<file path="src/rtl/fan_pkg.sv">
// Shared types and constants for the fan PWM generator.
package fan_pkg;

  localparam int unsigned DUTY_W = 7;

  localparam logic [1:0] SPEED_OFF  = 2'd0;
  localparam logic [1:0] SPEED_LOW  = 2'd1;
  localparam logic [1:0] SPEED_MED  = 2'd2;
  localparam logic [1:0] SPEED_HIGH = 2'd3;

  typedef enum logic [1:0] {
    IDLE      = 2'd0,
    RAMP_UP   = 2'd1,
    RUN       = 2'd2,
    RAMP_DOWN = 2'd3
  } fan_state_t;

endpackage

</file>
<file path="src/rtl/fan_pwm_generator_if.sv">
// Speed request valid/ready channel into the fan PWM generator.
interface fan_pwm_generator_if;

  logic [1:0] speed_sel;
  logic       speed_valid;
  logic       speed_ready;

  modport master (output speed_sel, output speed_valid, input speed_ready);
  modport slave  (input speed_sel, input speed_valid, output speed_ready);

endinterface

</file>
<file path="src/rtl/tick_edge_detect.sv">
// Rising-edge detector: a held-high tick level yields a single tick pulse.
module tick_edge_detect (
  input  logic clk,
  input  logic rst,
  input  logic tick_in,
  output logic tick_p
);

  logic tick_q;

  always_ff @(posedge clk or posedge rst) begin
    if (rst) tick_q <= 1'b0;
    else     tick_q <= tick_in;
  end

  assign tick_p = tick_in & ~tick_q;

endmodule

</file>
<file path="src/rtl/fan_pwm_generator.sv">
// Fan drive PWM with a speed request handshake and per-period soft ramping of the duty.
module fan_pwm_generator
  import fan_pkg::*;
#(
  parameter int unsigned PERIOD    = 100,
  parameter int unsigned RAMP_STEP = 5,
  parameter int unsigned DUTY_LOW  = 30,
  parameter int unsigned DUTY_MED  = 60,
  parameter int unsigned DUTY_HIGH = 100
) (
  input  logic                clk_in,
  input  logic                rst,
  input  logic                tick_in,
  fan_pwm_generator_if.slave  speed,
  output logic                pwm_out,
  output logic [DUTY_W-1:0]   duty_cur,
  output logic                at_speed
);

  localparam logic [DUTY_W-1:0] CNT_LAST = DUTY_W'(PERIOD - 1);
  localparam logic [DUTY_W-1:0] ONE      = DUTY_W'(1);
  localparam logic [DUTY_W-1:0] STEP     = DUTY_W'(RAMP_STEP);
  localparam logic [DUTY_W:0]   STEP_X   = (DUTY_W + 1)'(RAMP_STEP);

  fan_state_t        state, state_next;
  logic [DUTY_W-1:0] cnt, cnt_next;
  logic [DUTY_W-1:0] target, target_next;
  logic [DUTY_W-1:0] duty_next, sel_duty, up_val, down_val;
  logic [DUTY_W:0]   up_sum;
  logic              tick_p, boundary, accept;
  logic              ready_q, ready_next, pwm_next, at_speed_next;

  tick_edge_detect u_tick (
    .clk     (clk_in),
    .rst     (rst),
    .tick_in (tick_in),
    .tick_p  (tick_p)
  );

  assign speed.speed_ready = ready_q;

  // Speed level to duty ticks
  always_comb begin
    sel_duty = '0;
    case (speed.speed_sel)
      SPEED_LOW:  sel_duty = DUTY_W'(DUTY_LOW);
      SPEED_MED:  sel_duty = DUTY_W'(DUTY_MED);
      SPEED_HIGH: sel_duty = DUTY_W'(DUTY_HIGH);
      default:    sel_duty = '0;
    endcase
  end

  // Clamped ramp steps; the down step compares before subtracting so it cannot underflow
  assign up_sum   = {1'b0, duty_cur} + STEP_X;
  assign up_val   = (up_sum >= {1'b0, target}) ? target : up_sum[DUTY_W-1:0];
  assign down_val = ({1'b0, duty_cur} >= ({1'b0, target} + STEP_X)) ? (duty_cur - STEP) : target;

  assign accept   = speed.speed_valid & ready_q;
  assign boundary = tick_p & (cnt == CNT_LAST);

  always_comb begin
    state_next  = state;
    duty_next   = duty_cur;
    target_next = target;
    cnt_next    = cnt;
    case (state)
      IDLE: begin
        duty_next = '0;
        if (accept) begin
          target_next = sel_duty;
          if (sel_duty != '0) state_next = RAMP_UP;
        end
      end
      RAMP_UP: begin
        if (boundary) begin
          duty_next = up_val;
          if (up_val == target) state_next = RUN;
        end
      end
      RUN: begin
        if (accept) begin
          target_next = sel_duty;
          if (sel_duty > duty_cur)      state_next = RAMP_UP;
          else if (sel_duty < duty_cur) state_next = RAMP_DOWN;
        end
      end
      RAMP_DOWN: begin
        if (boundary) begin
          duty_next = down_val;
          if (down_val == target) state_next = (target == '0) ? IDLE : RUN;
        end
      end
      default: state_next = IDLE;
    endcase

    if (tick_p) cnt_next = (cnt == CNT_LAST) ? '0 : (cnt + ONE);

    pwm_next      = tick_p ? (cnt_next < duty_next) : pwm_out;
    ready_next    = (state_next == IDLE) || (state_next == RUN);
    at_speed_next = ready_next && (duty_next == target_next);
  end

  always_ff @(posedge clk_in or posedge rst) begin
    if (rst) begin
      state    <= IDLE;
      cnt      <= '0;
      target   <= '0;
      duty_cur <= '0;
      pwm_out  <= 1'b0;
      ready_q  <= 1'b1;
      at_speed <= 1'b1;
    end else begin
      state    <= state_next;
      cnt      <= cnt_next;
      target   <= target_next;
      duty_cur <= duty_next;
      pwm_out  <= pwm_next;
      ready_q  <= ready_next;
      at_speed <= at_speed_next;
    end
  end

endmodule

</file>
<file path="src/flat_wrapper.sv">
// flat-port wrapper written by rule: the top's interface ports become plain ports
module fan_pwm_generator_flat import fan_pkg::*;
#(
  parameter int unsigned PERIOD    = 100,
  parameter int unsigned RAMP_STEP = 5,
  parameter int unsigned DUTY_LOW  = 30,
  parameter int unsigned DUTY_MED  = 60,
  parameter int unsigned DUTY_HIGH = 100
)
  (clk_in, rst, tick_in, pwm_out, duty_cur, at_speed, speed_speed_sel, speed_speed_valid, speed_speed_ready);
  fan_pwm_generator_if speed_i ();
  input  logic clk_in;
  input  logic rst;
  input  logic tick_in;
  output logic pwm_out;
  output logic [DUTY_W-1:0] duty_cur;
  output logic at_speed;
  input wire logic [$bits(speed_i.speed_sel)-1:0] speed_speed_sel;
  input wire logic [$bits(speed_i.speed_valid)-1:0] speed_speed_valid;
  output wire logic [$bits(speed_i.speed_ready)-1:0] speed_speed_ready;
  assign speed_i.speed_sel = speed_speed_sel;
  assign speed_i.speed_valid = speed_speed_valid;
  assign speed_speed_ready = speed_i.speed_ready;
  fan_pwm_generator #(.PERIOD(PERIOD), .RAMP_STEP(RAMP_STEP), .DUTY_LOW(DUTY_LOW), .DUTY_MED(DUTY_MED), .DUTY_HIGH(DUTY_HIGH)) u_core (.clk_in(clk_in), .rst(rst), .tick_in(tick_in), .speed(speed_i), .pwm_out(pwm_out), .duty_cur(duty_cur), .at_speed(at_speed));
endmodule
</file>
<file path="config.mk">
export PLATFORM = asap7
export DESIGN_NAME = fan_pwm_generator_flat
export DESIGN_NICKNAME = d
export VERILOG_FILES = /design/src/rtl/fan_pkg.sv /design/src/rtl/fan_pwm_generator_if.sv /design/src/rtl/tick_edge_detect.sv /design/src/rtl/fan_pwm_generator.sv /design/src/flat_wrapper.sv
export SDC_FILE = /design/constraint.sdc
export NUM_CORES = 1
export LEC_CHECK = 0
export BUFFER_PORTS_ARGS = -buffer_cell BUFx4_ASAP7_75t_R
export CORE_UTILIZATION = 55
export CORNER = TC
export DETAILED_ROUTE_END_ITERATION = 10
export PLACE_DENSITY_LB_ADDON = 0.05
export SYNTH_ARGS = -nofsm -noshare
export SYNTH_HDL_FRONTEND = slang
export SYNTH_SLANG_ARGS = --single-unit
</file>
<file path="constraint.sdc">
# times in ps, capacitances in fF
create_clock -name clk_in -period 1010 [get_ports clk_in]
set_input_delay 151.5 -clock clk_in [delete_from_list [all_inputs] [get_ports clk_in]]
set_output_delay 151.5 -clock clk_in [all_outputs]
set_load 10 [all_outputs]
</file>
Word-level counts from Yosys, hierarchy flattened --
Index checks and enable logic that the tools add are counted.
Operators by class: eq/ne operators 11, magnitude comparators 5, multiply operators 0, add/sub/neg operators 4, muxes and demuxes 21, bitwise gates (word level) 4, div/mod/pow operators 0, reduce and logical (&&, ||, !) cells 7, shifts and indexed selects 0
Operator list (count):
- two-way mux 7 bit | 8
- case mux 7 bit (3 select lines) | 2
- == test 7 bit | 3
- two-way mux 2 bit | 10
- adder 7 x 3 -> 8 bit, second input constant | 2
- less-than comparator 7 bit | 2
- == test 2 bit, second input constant | 5
- greater-or-equal comparator 7 x 8 -> 1 bit | 1
- greater-or-equal comparator 8 x 7 -> 1 bit | 1
- case mux 2 bit (4 select lines) | 1
- adder 7 x 1 -> 7 bit, second input constant | 1
- == test 7 bit, second input constant | 1
- greater-than comparator 7 bit | 1
- zero test 7 bit | 1
- nonzero test 7 bit | 1
- subtractor 7 x 3 -> 7 bit, second input constant | 1
- == test 2 x 1 -> 1 bit, second input constant | 2
- zero test 2 bit | 2
- bitwise AND 1 bit | 3
- OR reduction 2 bit | 1
- logical AND 1 bit | 1
- logical OR 1 bit | 1
- NOT 1 bit | 1
Storage, ports and cells: ROM bits 0, register bits after elaboration 27, memories kept 0, RAM bits 0, latch bits 0

Depth between registers and ports, before layout --
Gate-level depths: netlist of run 1.
word-level depth 10, mapped depth 15, gate-level depth less buffers 13

By module --
From an unflattened synthesis of run 1, not the netlist that was laid out.
Unflattened totals: cells, all modules 354, area, all modules 44.090 µm²
By module, submodules not included:
- fan_pwm_generator | cells an instance 350, area an instance 43.478 µm², times used 1
- tick_edge_detect | cells an instance 4, area an instance 0.612 µm², times used 1

Worst setup path after synthesis of run 1 --
Ideal clock, no wire load.
kind register to register, start point register u_core.duty_cur[4], end point register u_core.at_speed, clock period less this slack 565.4 ps, path buffers 2, arrival time 543.6 ps, stages on the path, launching flop included 16, slack 444.6 ps, setup time 21.7 ps, cells stage by stage DFFASRHQNx1 -> BUFx3 -> OR2x2 -> OR3x1 -> INVx1 -> FAx1 -> AO221x1 -> NAND2x1 -> INVx2 -> OR3x1 -> AO32x1 -> OR2x2 -> BUFx4f -> XNOR2x2 -> AND5x1 -> AND4x2
Between the ends: elaborated cells on any way between the ends 26
RTL lines:
- from (decl) | RTL line fan_pwm_generator.sv:16 | output logic [DUTY_W-1:0] duty_cur,
- from (signal assigned) | RTL line fan_pwm_generator.sv:116 | duty_cur <= duty_next;
- adder 7 x 3 -> 8 bit | RTL line fan_pwm_generator.sv:54 | assign up_sum = {1'b0, duty_cur} + STEP_X;
- greater-or-equal comparator 8 x 7 -> 1 bit | RTL line fan_pwm_generator.sv:55 | assign up_val = (up_sum >= {1'b0, target}) ? target : up_sum[DUTY_W-1:0];
- two-way mux 7 bit | RTL line fan_pwm_generator.sv:55
- two-way mux 7 bit | RTL line fan_pwm_generator.sv:75 | if (boundary) begin
- case mux 7 bit (3 select lines) (*) | RTL line fan_pwm_generator.sv:66 | case (state)
- named net u_core.duty_next[3] | RTL line fan_pwm_generator.sv:28 | logic [DUTY_W-1:0] duty_next, sel_duty, up_val, down_val;
- == test 7 bit (*) | RTL line fan_pwm_generator.sv:100 | at_speed_next = ready_next && (duty_next == target_next);
- logical AND 1 bit (*) | RTL line fan_pwm_generator.sv:100
- named net u_core.at_speed_next | RTL line fan_pwm_generator.sv:31 | logic ready_q, ready_next, pwm_next, at_speed_next;
- to (signal assigned) | RTL line fan_pwm_generator.sv:119 | at_speed <= at_speed_next;
- to (decl) | RTL line fan_pwm_generator.sv:17 | output logic at_speed
Mark *: on every way through the listed nets, which the timed path passes. The rest lies on a longest branch. A chain may end at the register's enable or synchronous reset.

Worst setup path in the final report of run 1 --
start point register u_core.duty_cur[0], end point register u_core.pwm_out
Between the ends: longest elaborated chain between the ends 6, elaborated cells on any way between the ends 10
Ends and longest elaborated chain:
- adder 7 x 3 -> 8 bit | RTL line fan_pwm_generator.sv:54
- greater-or-equal comparator 8 x 7 -> 1 bit | RTL line fan_pwm_generator.sv:55
- two-way mux 7 bit | RTL line fan_pwm_generator.sv:55
- two-way mux 7 bit | RTL line fan_pwm_generator.sv:75
- case mux 7 bit (3 select lines) (*) | RTL line fan_pwm_generator.sv:66
- less-than comparator 7 bit (*) | RTL line fan_pwm_generator.sv:98 | pwm_next = tick_p ? (cnt_next < duty_next) : pwm_out;
- to (signal assigned) | RTL line fan_pwm_generator.sv:117 | pwm_out <= pwm_next;
- to (decl) | RTL line fan_pwm_generator.sv:15 | output logic pwm_out,
Every way passes the cells marked *; elsewhere a longest branch is shown, timed or not.

==> flow_summary.ini, run 1 <==
[outcome]
status = finished, final reports clean

[cts]
cts_repair_resize_count = 0
clkTransAtPathRegs_ps = 45
root_buffer = BUFx2
clkLatencyLatePin_ps = 52
numCtsBuffers = 3
cts_tree = built
cts_htree_levels = 1
clock_path_buffers = 2
cts_setup_buffers = 0
ctsHoldBuffers = 0
clock-sinks = 27

[yosys]
synth_cell_types = 46
dominantRegCellSynth = DFFASRHQNx1
syn_area_um2 = 46.9
synth_top_cell_area_share_pct = 21.8
synth_top_area_cell = DFFASRHQNx1
ys_warn_count = 1
syn_inst = 393
synth_async_sr_flop_share_pct = 100
yosys-top-cells-area = DFFASRHQNx1 (22%), AO21x1 (6.3%), XNOR2x2 (5.8%)
avgSynthCellArea_um2 = 0.119
ys_ff_latch = 27
seq_area_frac_synth_pct = 21.8

[power]
vdd_drop_max_mv = 0.761
p_per_area_nw_per_um2 = 2690
cellLeakagePower_nw = 44.3

[sta]
worst_pin_slew_ps = 230
fin_worst_skew_ps = 5.92
rsz0062_at_grt = no
finalSetupViolCount = 0
period_share_pct = 63.0
relSlewSlack_pct = 28.0
layout_min_cycle_time_ps = 636
fmax_ghz = 1.57
slew_violations = 0
setup-tns-final_ps = 0
hold_viol = 0

[routing]
drt_wl_total_um = 1110
drt-vias-per-instance = 8.03
drt_pass1_iterations = 4
drt_iter0_drc = 125
drc = 0
wire_per_inst_um = 2.35
vias = 3791
antenna_left = 0

[worst_hold_path]
whs_endpoint = u_core.cnt[1]
hold_start = u_core.cnt[1]
hold_class = register to register
hold_depth = 3

[place]
dp_cells = 468
gp_congestion = 0.617
dpl.hpwl_um = 853
portBuffers = 15

[die]
fp.coreArea_um2 = 81.8
die_h_um = 11.2
fp.dieArea_um2 = 126
die_w_um = 11.2
initial_utilization_pct = 57.3
io_pins = 16
std_cell_rows = 33

[finish]
drive_gt1_share_pct = 29.3
final-instance-count-excl-fill = 472
final_cell_mix = INVx1 (37), AO21x1 (34), OR3x1 (28)
fillCellCount = 460
antennaDiodeCount = 0
multiInputGateArea_um2 = 32.0
final_common_cell = INVx1
nets = 414
regArea_um2 = 10.2
syn2layout_area_growth_pct = 4.66

[setup_path]
cpMostUsedCell = OR3x1
startpoint = u_core.duty_cur[0]
cp-start-kind = register
crit_chain = OA21x2 -> OR3x1 -> INVx1 -> FAx1 -> AO221x1 -> NAND2x1 -> INVx2 -> OR3x1 -> AO32x1 -> OR3x1 -> OA211x2 -> OR5x1 -> OA211x2
r2r.worst_path.cells = 13
arrival_ps = 686
critical-path-max-stage-delay_ps = 125
crit_type = register to register
cpMaxStageDelayCell = DFFASRHQNx1
end_kind = register
crit_required_ps = 1060
crit_fanout = 17
r2r_slack_ps = 374
r2r-end = u_core.pwm_out
r2r-start = u_core.duty_cur[0]

[flow_run]
drv_cap = 0

[global_route]
grt_pass1_vias = 3209
grt_use_total_pct = 10.7
grt_max_degree = 28
grt_pass1_wl_um = 1690
grt_overflow_total = 0
==> layer usage <==
metal | vias up | share of wire (%) | routed length, um | track usage [%]
M2 | 2106 | 37 | 405 | 25.9
M4 | 17 | 11 | 123 | 1.81
M7 | - | 0 | 0 | 0
M6 | 0 | 0 | 0 | 0
M1 | 1393 | - | - | -
M5 | 0 | 1.2 | 13 | 1.27
M3 | 275 | 51 | 565 | 22.5
==> kinds of logic after synthesis <==
logic type                 count (synthesis)  synth area share [%]
and+or+nand+nor                          150                  30.3
AOI/OAI and AO/OA                        122                  30.5
buffers and inverters                     71                  9.73
DFF                                       27                  21.8
xor gates and xnor gates                  20                  6.84
adders and majority gates                  2                 0.715
other                                      1                0.0933
==> area by class of cell <==
class | count | share of cell area, %
clock buffers | 4 | 0.862
inverters | 39 | 3.54
multi-input cells | 294 | 65.3
flip-flops and latches | 27 | 20.9
well taps | 66 | 3.92
tie cells | 27 | 2.41
repair buffers | 15 | 3.12
==> Yosys cell counts (2+ instances only) <==
cell type / count
OA21x2: 24
AND2x2: 17
XNOR2x2: 17
OR3x1: 28
AOI211x1: 3
AO32x1: 4
INVx2: 2
OAI22x1: 2
AND4x1: 9
NAND3x1: 3
OAI21x1: 12
NAND2x1: 21
OR2x2: 11
AO22x1: 2
OA221x2: 2
AO221x1: 6
AOI221x1: 2
OA211x2: 11
OR4x1: 8
AO21x1: 34
AND5x1: 2
BUFx6f: 5
OA22x2: 4
XOR2x2: 3
AND3x1: 27
INVx1: 37
DFFASRHQNx1: 27
BUFx3: 6
AOI22x1: 3
NOR2x1: 18
AOI21x1: 9
BUFx2: 20
==> metrics by stage <==
step	hold WS, ps	utilization, %	setup slack (ps)	power, mW	cell area [um^2]
global placement	81.4	59.5	400	0.115	48.7
CTS	79.0	60.0	385	0.132	49.1
detailed placement	80.7	59.5	390	0.116	48.7
floorplan	73.0	-	445	0.110	48.0
finish	78.7	60.0	374	0.132	49.1
global route	83.3	60.0	361	0.136	49.1
==> how the worst max path moves through the flow <==
stage                           end  slack, ps
finish               u_core.pwm_out        374
global route         u_core.pwm_out        361
CTS                  u_core.pwm_out        385
detailed placement  u_core.at_speed        390
global placement     u_core.pwm_out        400
floorplan           u_core.at_speed        445
==> where the power goes <==
part	leakage, nW	internal (mW)	switching [mW]
Sequential	4.90	0.0345	0.0112
Combinational	38.9	0.0325	0.0373
Clock	0.512	0.00723	0.00912
==> worst max-delay path, delay by kind of cell, from the launching register on <==
kind	cells	cell delay (ps)
DFF	1	125
AOI/OAI and AO/OA	5	208
and+or+nand+nor	5	183
buffers and inverters	2	38
adders and majority gates	1	75
==> registers in the layout, indices dropped and copies added, names as in the netlist <==
name                      cells
u_core.duty_cur               7
u_core.target                 7
u_core.pwm_out                1
u_core.cnt                    7
u_core.at_speed               1
u_core.u_tick.tick_q          1
u_core.speed.speed_ready      1
u_core.state                  2
Power figures use the tool's default switching activity.
==> run 2: changes to the inputs <==
ABC_AREA = 1   (was unset)
clock period = 510 ps   (was 1010 ps; I/O delays follow)
==> run 2 against run 1 <==
Sequential power grew 45%. Hold slack got worse by 57 ps. Synthesized cell count increased by 4.1%. Worst setup slack got worse by 350 ps. Design area grew 6.2%. Cell count is 11% higher. Sequential share of layout area fell by 1.2 points. Clock skew is 0.21 ps lower. Maximum frequency is 31% higher. Combinational power increased by 26%. Global-route usage shrank 0.56 points. Total power grew 39%. Largest cell class unchanged. Highest routed layer unchanged.
==> flow_summary.ini, run 2 <==
[outcome]
status = finished, final reports clean

[cts]
clock-sinks = 27
clkTransAtPathRegs_ps = 53
clkLatencyLatePin_ps = 55
numCtsBuffers = 3
cts_repair_resize_count = 0
ctsHoldBuffers = 0
cts_tree = built
cts_setup_buffers = 0
clock_path_buffers = 2
root_buffer = BUFx2
cts_htree_levels = 1

[worst_hold_path]
hold_class = primary input to register
hold_depth = 1

[yosys]
ys_warn_count = 1
synth.cells.most_frequent = INVx1 (65), NOR2x1 (46), OAI21x1 (45), NAND2x1 (38), AOI21x1 (29)
synth_fa_ha_area_share_pct = 0.715
seq_area_frac_synth_pct = 21.8
synth_compound_area_share_pct = 24.8
synth_top_cell_area_share_pct = 21.8
avgSynthCellArea_um2 = 0.115
ys_ff_latch = 27
synth_async_sr_flop_share_pct = 100
yosysMostFrequentCell = INVx1
dominantRegCellSynth = DFFASRHQNx1
syn_inst = 409
syn_area_um2 = 46.9
synth_comb_area_leader = simple AND/OR/NAND/NOR gates
synth_xor_area_share_pct = 8.33
synth-simple-area-share_pct = 32.4
synth_top_area_cell = DFFASRHQNx1
synth_cell_types = 36
yosys-top-cells-area = DFFASRHQNx1 (22%), OAI21x1 (11%), NOR2x1 (8.6%)

[routing]
drt_pass1_iterations = 2
drt_wl_total_um = 999
drt_iter0_drc = 69
route.m3.wl_um = 502
wl_m2_um = 386
antenna_left = 0
drt-vias-per-instance = 6.73
wl_m4_um = 97
drc = 0
vias = 3542
wire_per_inst_um = 1.90

[finish]
antennaDiodeCount = 0
syn2layout_area_growth_pct = 11.1
final-instance-count-excl-fill = 526
reg_top3 = u_core.cnt: 7 flops, u_core.duty_cur: 7 flops, u_core.target: 7 flops
drive_gt1_share_pct = 26.3
final_cell_mix = INVx1 (65), NOR2x1 (46), OAI21x1 (45)
nets = 468
final_common_cell = INVx1

[sta]
rsz0062_at_grt = no
hold_viol = 0
layout_min_cycle_time_ps = 486
finalSetupViolCount = 0
period_share_pct = 95.3
fin_worst_skew_ps = 5.71
worst_pin_slew_ps = 114
relSlewSlack_pct = 64.4
slew_violations = 0
setup-tns-final_ps = 0
fmax_ghz = 2.06

[setup_path]
crit_chain = OAI21x1 -> INVx1 -> OAI21x1 -> NAND3x1 -> NAND2x1 -> NOR2x1 -> NAND2x1 -> OAI21x1 -> BUFx3 -> OAI21x1 -> OAI21x1 -> NAND2x1 -> INVx1 -> NOR2x1 -> XNOR2x2 -> NOR2x1 -> NAND2x1 -> NOR2x2
crit_fanout = 6
cpMostUsedCell = OAI21x1
r2r.worst_path.cells = 18
cpMaxStageDelayCell = DFFASRHQNx1
critical-path-max-stage-delay_ps = 91
crit_required_ps = 550
crit_type = register to register
arrival_ps = 526
end_kind = register
r2r_slack_ps = 24
cp-start-kind = register

[global_route]
grt_use_total_pct = 10.1
grt_pass1_vias = 3207
grt_overflow_total = 0
grt_max_degree = 28
grt_pass1_wl_um = 1600

[power]
vdd_drop_max_mv = 1.62
switching_share_pct = 43.6
cellLeakagePower_nw = 51.8
clock_power_share_pct = 15.6
seq_power_share_pct = 36.3
p_switching_uw = 79.7
pwr-share-comb_pct = 48.1
p_per_area_nw_per_um2 = 3510
p_int_uw = 103

[die]
fp.dieArea_um2 = 126
std_cell_rows = 33
fp.coreArea_um2 = 81.8
io_pins = 16
initial_utilization_pct = 57.4
die_h_um = 11.2
die_w_um = 11.2

[place]
dp_cells = 516
portBuffers = 15
gp_congestion = 0.597
dpl.hpwl_um = 814

[flow_run]
drv_cap = 0
[run 2: changes by cell type after synthesis, moves of 9 or more]
cell,change
OA21x2,-13
NAND2x1,+17
INVx1,+28
OAI21x1,+33
XOR2x2,+14
AOI21x1,+20
OR3x1,-21
AO21x1,-20
OR2x2,-9
XNOR2x2,-14
NOR2x1,+28
BUFx2,-13
[run 2: logic make-up after synthesis]
family                   after synthesis
AND/OR/NAND/NOR                      157
AO/OA/AOI/OAI                        104
buffers and inverters                 94
flip-flops                            27
XOR/XNOR                              24
adder cells (fa/ha/maj)                2
other                                  1
[run 2: stage by stage]
stage / util, % / hold WS, ps / area, um^2 / setup WS [ps] / power (mW)
6_report: 63.7 / 21.3 / 52.1 / 24.2 / 0.183
5_1_grt: 63.7 / 17.8 / 52.1 / 7.17 / 0.190
4_1_cts: 63.1 / 20.3 / 51.6 / 17.7 / 0.184
3_5_place_dp: 62.7 / 77.5 / 51.3 / 23.7 / 0.156
3_3_place_gp: 62.7 / 76.0 / 51.3 / 29.5 / 0.155
2_1_floorplan: - / 66.1 / 48.2 / 5.21 / 0.147
[run 2: layer usage]
layer | GRT usage [%] | part of all wire [%] | vias up
M1 | - | - | 1357
M2 | 25.0 | 39 | 1958
M3 | 21.2 | 50 | 209
M4 | 1.42 | 9.7 | 18
M5 | 1.21 | 1.4 | 0
M6 | 0 | 0 | 0
M7 | 0 | 0 | -
[run 2: critical path: cells and delay by family (launching register included)]
family / cells / cell delay, ps
and+or+nand+nor: 9 / 144
DFF: 1 / 91
xor gates and xnor gates: 1 / 39
AOI/OAI and AO/OA: 5 / 118
buffers and inverters: 3 / 76
[run 2: worst paths after layout]
check | from | endpoint
min in group asynchronous | rst | u_core.u_tick.tick_q
worst min register to register | u_core.pwm_out | u_core.pwm_out
worst max-delay path | u_core.target[1] | u_core.at_speed
worst max register to register | u_core.target[1] | u_core.at_speed
worst min-delay path | tick_in | u_core.u_tick.tick_q
max in group asynchronous | rst | u_core.at_speed
[run 2: power by group through the flow]
stage / clock [mW] / combinational (mW) / sequential [mW]
after global routing: 0.0302 / 0.0930 / 0.0670
after detailed placement: 0 / 0.0878 / 0.0685
after global placement: 0 / 0.0872 / 0.0682
after floorplan: 0 / 0.0796 / 0.0677
final: 0.0286 / 0.0881 / 0.0664
after CTS: 0.0289 / 0.0882 / 0.0664
[run 2: area by class of cell]
class	instances	area, um^2
Multi-Input combinational cell	287	31.2
Sequential cell	27	10.2
Timing Repair Buffer	41	3.86
Tie cell	27	1.18
Tap cell	66	1.92
Clock inverter	1	0.0875
Inverter	74	3.37
Clock buffer	3	0.219
Fill cell	490	29.7
==> run 3: changes to the inputs <==
==> constraint.sdc (replaced) <==
# times in ps, capacitances in fF
create_clock -name clk_in -period 510 [get_ports clk_in]
set_input_delay 0 -clock clk_in [delete_from_list [all_inputs] [get_ports clk_in]]
set_output_delay 0 -clock clk_in [all_outputs]
set_load 10 [all_outputs]
==> run 3 against run 2 <==
Sequential power is essentially flat. Critical path depth stayed put. Hold slack lost 14 ps. Global-route usage hardly changed. Worst setup slack got worse by 7.2 ps. Maximum frequency down 1.5%. First-iteration DRC count down 13%. Non-clock buffer count increased by 7. Total power increased by 4.0%. Count of clock-buffer cells in the layout grew 1. Register-to-register slack got worse by 7 ps. Combinational power up 1%. Largest cell class unchanged. Largest power group unchanged.
==> flow_summary.ini, run 3 (synthesis gave the netlist of run 2 again) <==
[outcome]
status = finished, final reports clean

[finish]
final_cell_mix = INVx1 (65), NOR2x1 (46), OAI21x1 (45)
antennaDiodeCount = 0
reg_top3 = u_core.cnt: 7 flops, u_core.duty_cur: 7 flops, u_core.target: 7 flops
final_common_cell = INVx1
nets = 475
syn2layout_area_growth_pct = 12.3
drive_gt1_share_pct = 27.4

[setup_path]
cpMaxStageDelayCell = DFFASRHQNx1
crit_fanout = 6
crit_chain = OAI21x1 -> INVx1 -> OAI21x1 -> NAND3x1 -> NAND2x1 -> NOR2x1 -> NAND2x1 -> OAI21x1 -> BUFx3 -> OAI21x1 -> OAI21x1 -> NAND2x1 -> INVx1 -> NOR2x1 -> XNOR2x2 -> NOR2x1 -> NAND2x1 -> NOR2x2
startpoint = u_core.target[1]
r2r_slack_ps = 17
cp_num_buf_inv = 3
end_kind = register
arrival_ps = 536
r2r-start = u_core.target[1]
crit_required_ps = 553
worst_path_dominant_cell_family = simple AND/OR/NAND/NOR gates
cp-start-kind = register
crit_type = register to register
critical-path-max-stage-delay_ps = 91
cpMostUsedCell = OAI21x1

[sta]
hold_ws_ps = 7.13
slew_violations = 0
fin_worst_skew_ps = 6.06
hold_viol = 0
worst_pin_slew_ps = 118
period_share_pct = 96.7
finalSetupViolCount = 0
setup_ws_ps = 17.0
setup-tns-final_ps = 0
layout_min_cycle_time_ps = 493
rsz0062_at_grt = no
fmax_ghz = 2.03
relSlewSlack_pct = 63.2

[cts]
root_buffer = BUFx2
cts_tree = built
cts_repair_resize_count = 0
clkLatencyLatePin_ps = 54
clkTransAtPathRegs_ps = 48
clock-sinks = 27
clock_path_buffers = 2
cts_htree_levels = 1
numCtsBuffers = 3

[routing]
wire_per_inst_um = 1.89
drt-vias-per-instance = 6.62
vias = 3529
antenna_left = 0
drt_iter0_drc = 60
drt_pass1_iterations = 4
drt_wl_total_um = 1010
drc = 0

[power]
seq_power_share_pct = 34.8
pwr-share-comb_pct = 46.9
p_switching_uw = 79.0
vdd_drop_max_mv = 1.77
clock_power_share_pct = 18.3
cellLeakagePower_nw = 52.2
p_per_area_nw_per_um2 = 3610
p_int_uw = 111
switching_share_pct = 41.5

[flow_run]
drv_cap = 0

[worst_hold_path]
hold_class = primary input to register
hold_start = speed_speed_sel[0]

[die]
fp.dieArea_um2 = 126
fp.coreArea_um2 = 81.8
die_w_um = 11.2
std_cell_rows = 33
io_pins = 16
die_h_um = 11.2
initial_utilization_pct = 57.4

[global_route]
grt_use_total_pct = 10.1
grt_overflow_total = 0
grt_max_degree = 28
grt_pass1_wl_um = 1590
grt_pass1_vias = 3098

[place]
dpl.hpwl_um = 814
gp_congestion = 0.605
portBuffers = 15
dp_slack_ps = 12.8
## run 3: cell types whose count changed in the layout (fill, tap and decap cells not counted), sizes merged
cell | previous run | this run
BUF | 44 | 52
INV | 75 | 74
## run 3: repair_timing
action,in CTS,in global routing
hold endpoints to repair,34,0
setup buffers,0,6
hold buffers,9,0
endpoints found under the setup margin,0,2
## run 3: worst reg2reg max path: stages, from the launching register on
cell and delay [ps]:
DFFASRHQNx1 91, OAI21x1 45, INVx1 20, OAI21x1 22
NAND3x1 19, NAND2x1 16, NOR2x1 17, NAND2x1 17
OAI21x1 25, BUFx3 36, OAI21x1 16, OAI21x1 14
NAND2x1 23, INVx1 24, NOR2x1 20, XNOR2x2 40
NOR2x1 13, NAND2x1 14, NOR2x2 11
## run 3: worst paths after layout
kind	endpoint	depth (start not counted)
max in group asynchronous	u_core.at_speed	5
setup / recovery	u_core.at_speed	18
setup reg to reg	u_core.at_speed	18
hold / removal	u_core.target[6]	4
hold reg to reg	u_core.pwm_out	3
min in group asynchronous	u_core.u_tick.tick_q	5
## run 3: per-stage QoR
step	instances	power (mW)	utilization, %	cell area [um^2]
3_3_place_gp	514	0.156	62.5	51.1
4_1_cts	527	0.191	63.8	52.2
5_1_grt	533	0.199	64.5	52.7
3_5_place_dp	514	0.156	62.5	51.1
2_1_floorplan	435	0.147	-	48.2
6_report	533	0.190	64.5	52.7
## run 3: metal layers
layer	track usage [%]	wire length (um)	up-vias
M4	1.68	96	17
M7	0	0	-
M1	-	-	1370
M2	24.6	389	1940
M5	1.47	15	0
M6	0	0	0
M3	21.1	507	202
## run 3: layout make-up
| type | count | area [um^2] |
|---|---|---|
| multi-input cells | 287 | 31.2 |
| fillers | 498 | 29.1 |
| flip-flops and latches | 27 | 10.2 |
| repair buffers | 48 | 4.34 |
| inverters | 74 | 3.37 |
| well taps | 66 | 1.92 |
| tie cells | 27 | 1.18 |
| clock buffers | 4 | 0.423 |
## run 3: power groups by stage
| stage | logic (mW) | registers, mW | clock network (mW) |
|---|---|---|---|
| 6_report | 0.0893 | 0.0663 | 0.0349 |
| 5_1_grt | 0.0947 | 0.0670 | 0.0373 |
| 4_1_cts | 0.0893 | 0.0665 | 0.0356 |
| 3_5_place_dp | 0.0878 | 0.0685 | 0 |
| 3_3_place_gp | 0.0875 | 0.0682 | 0 |
| 2_1_floorplan | 0.0796 | 0.0677 | 0 |
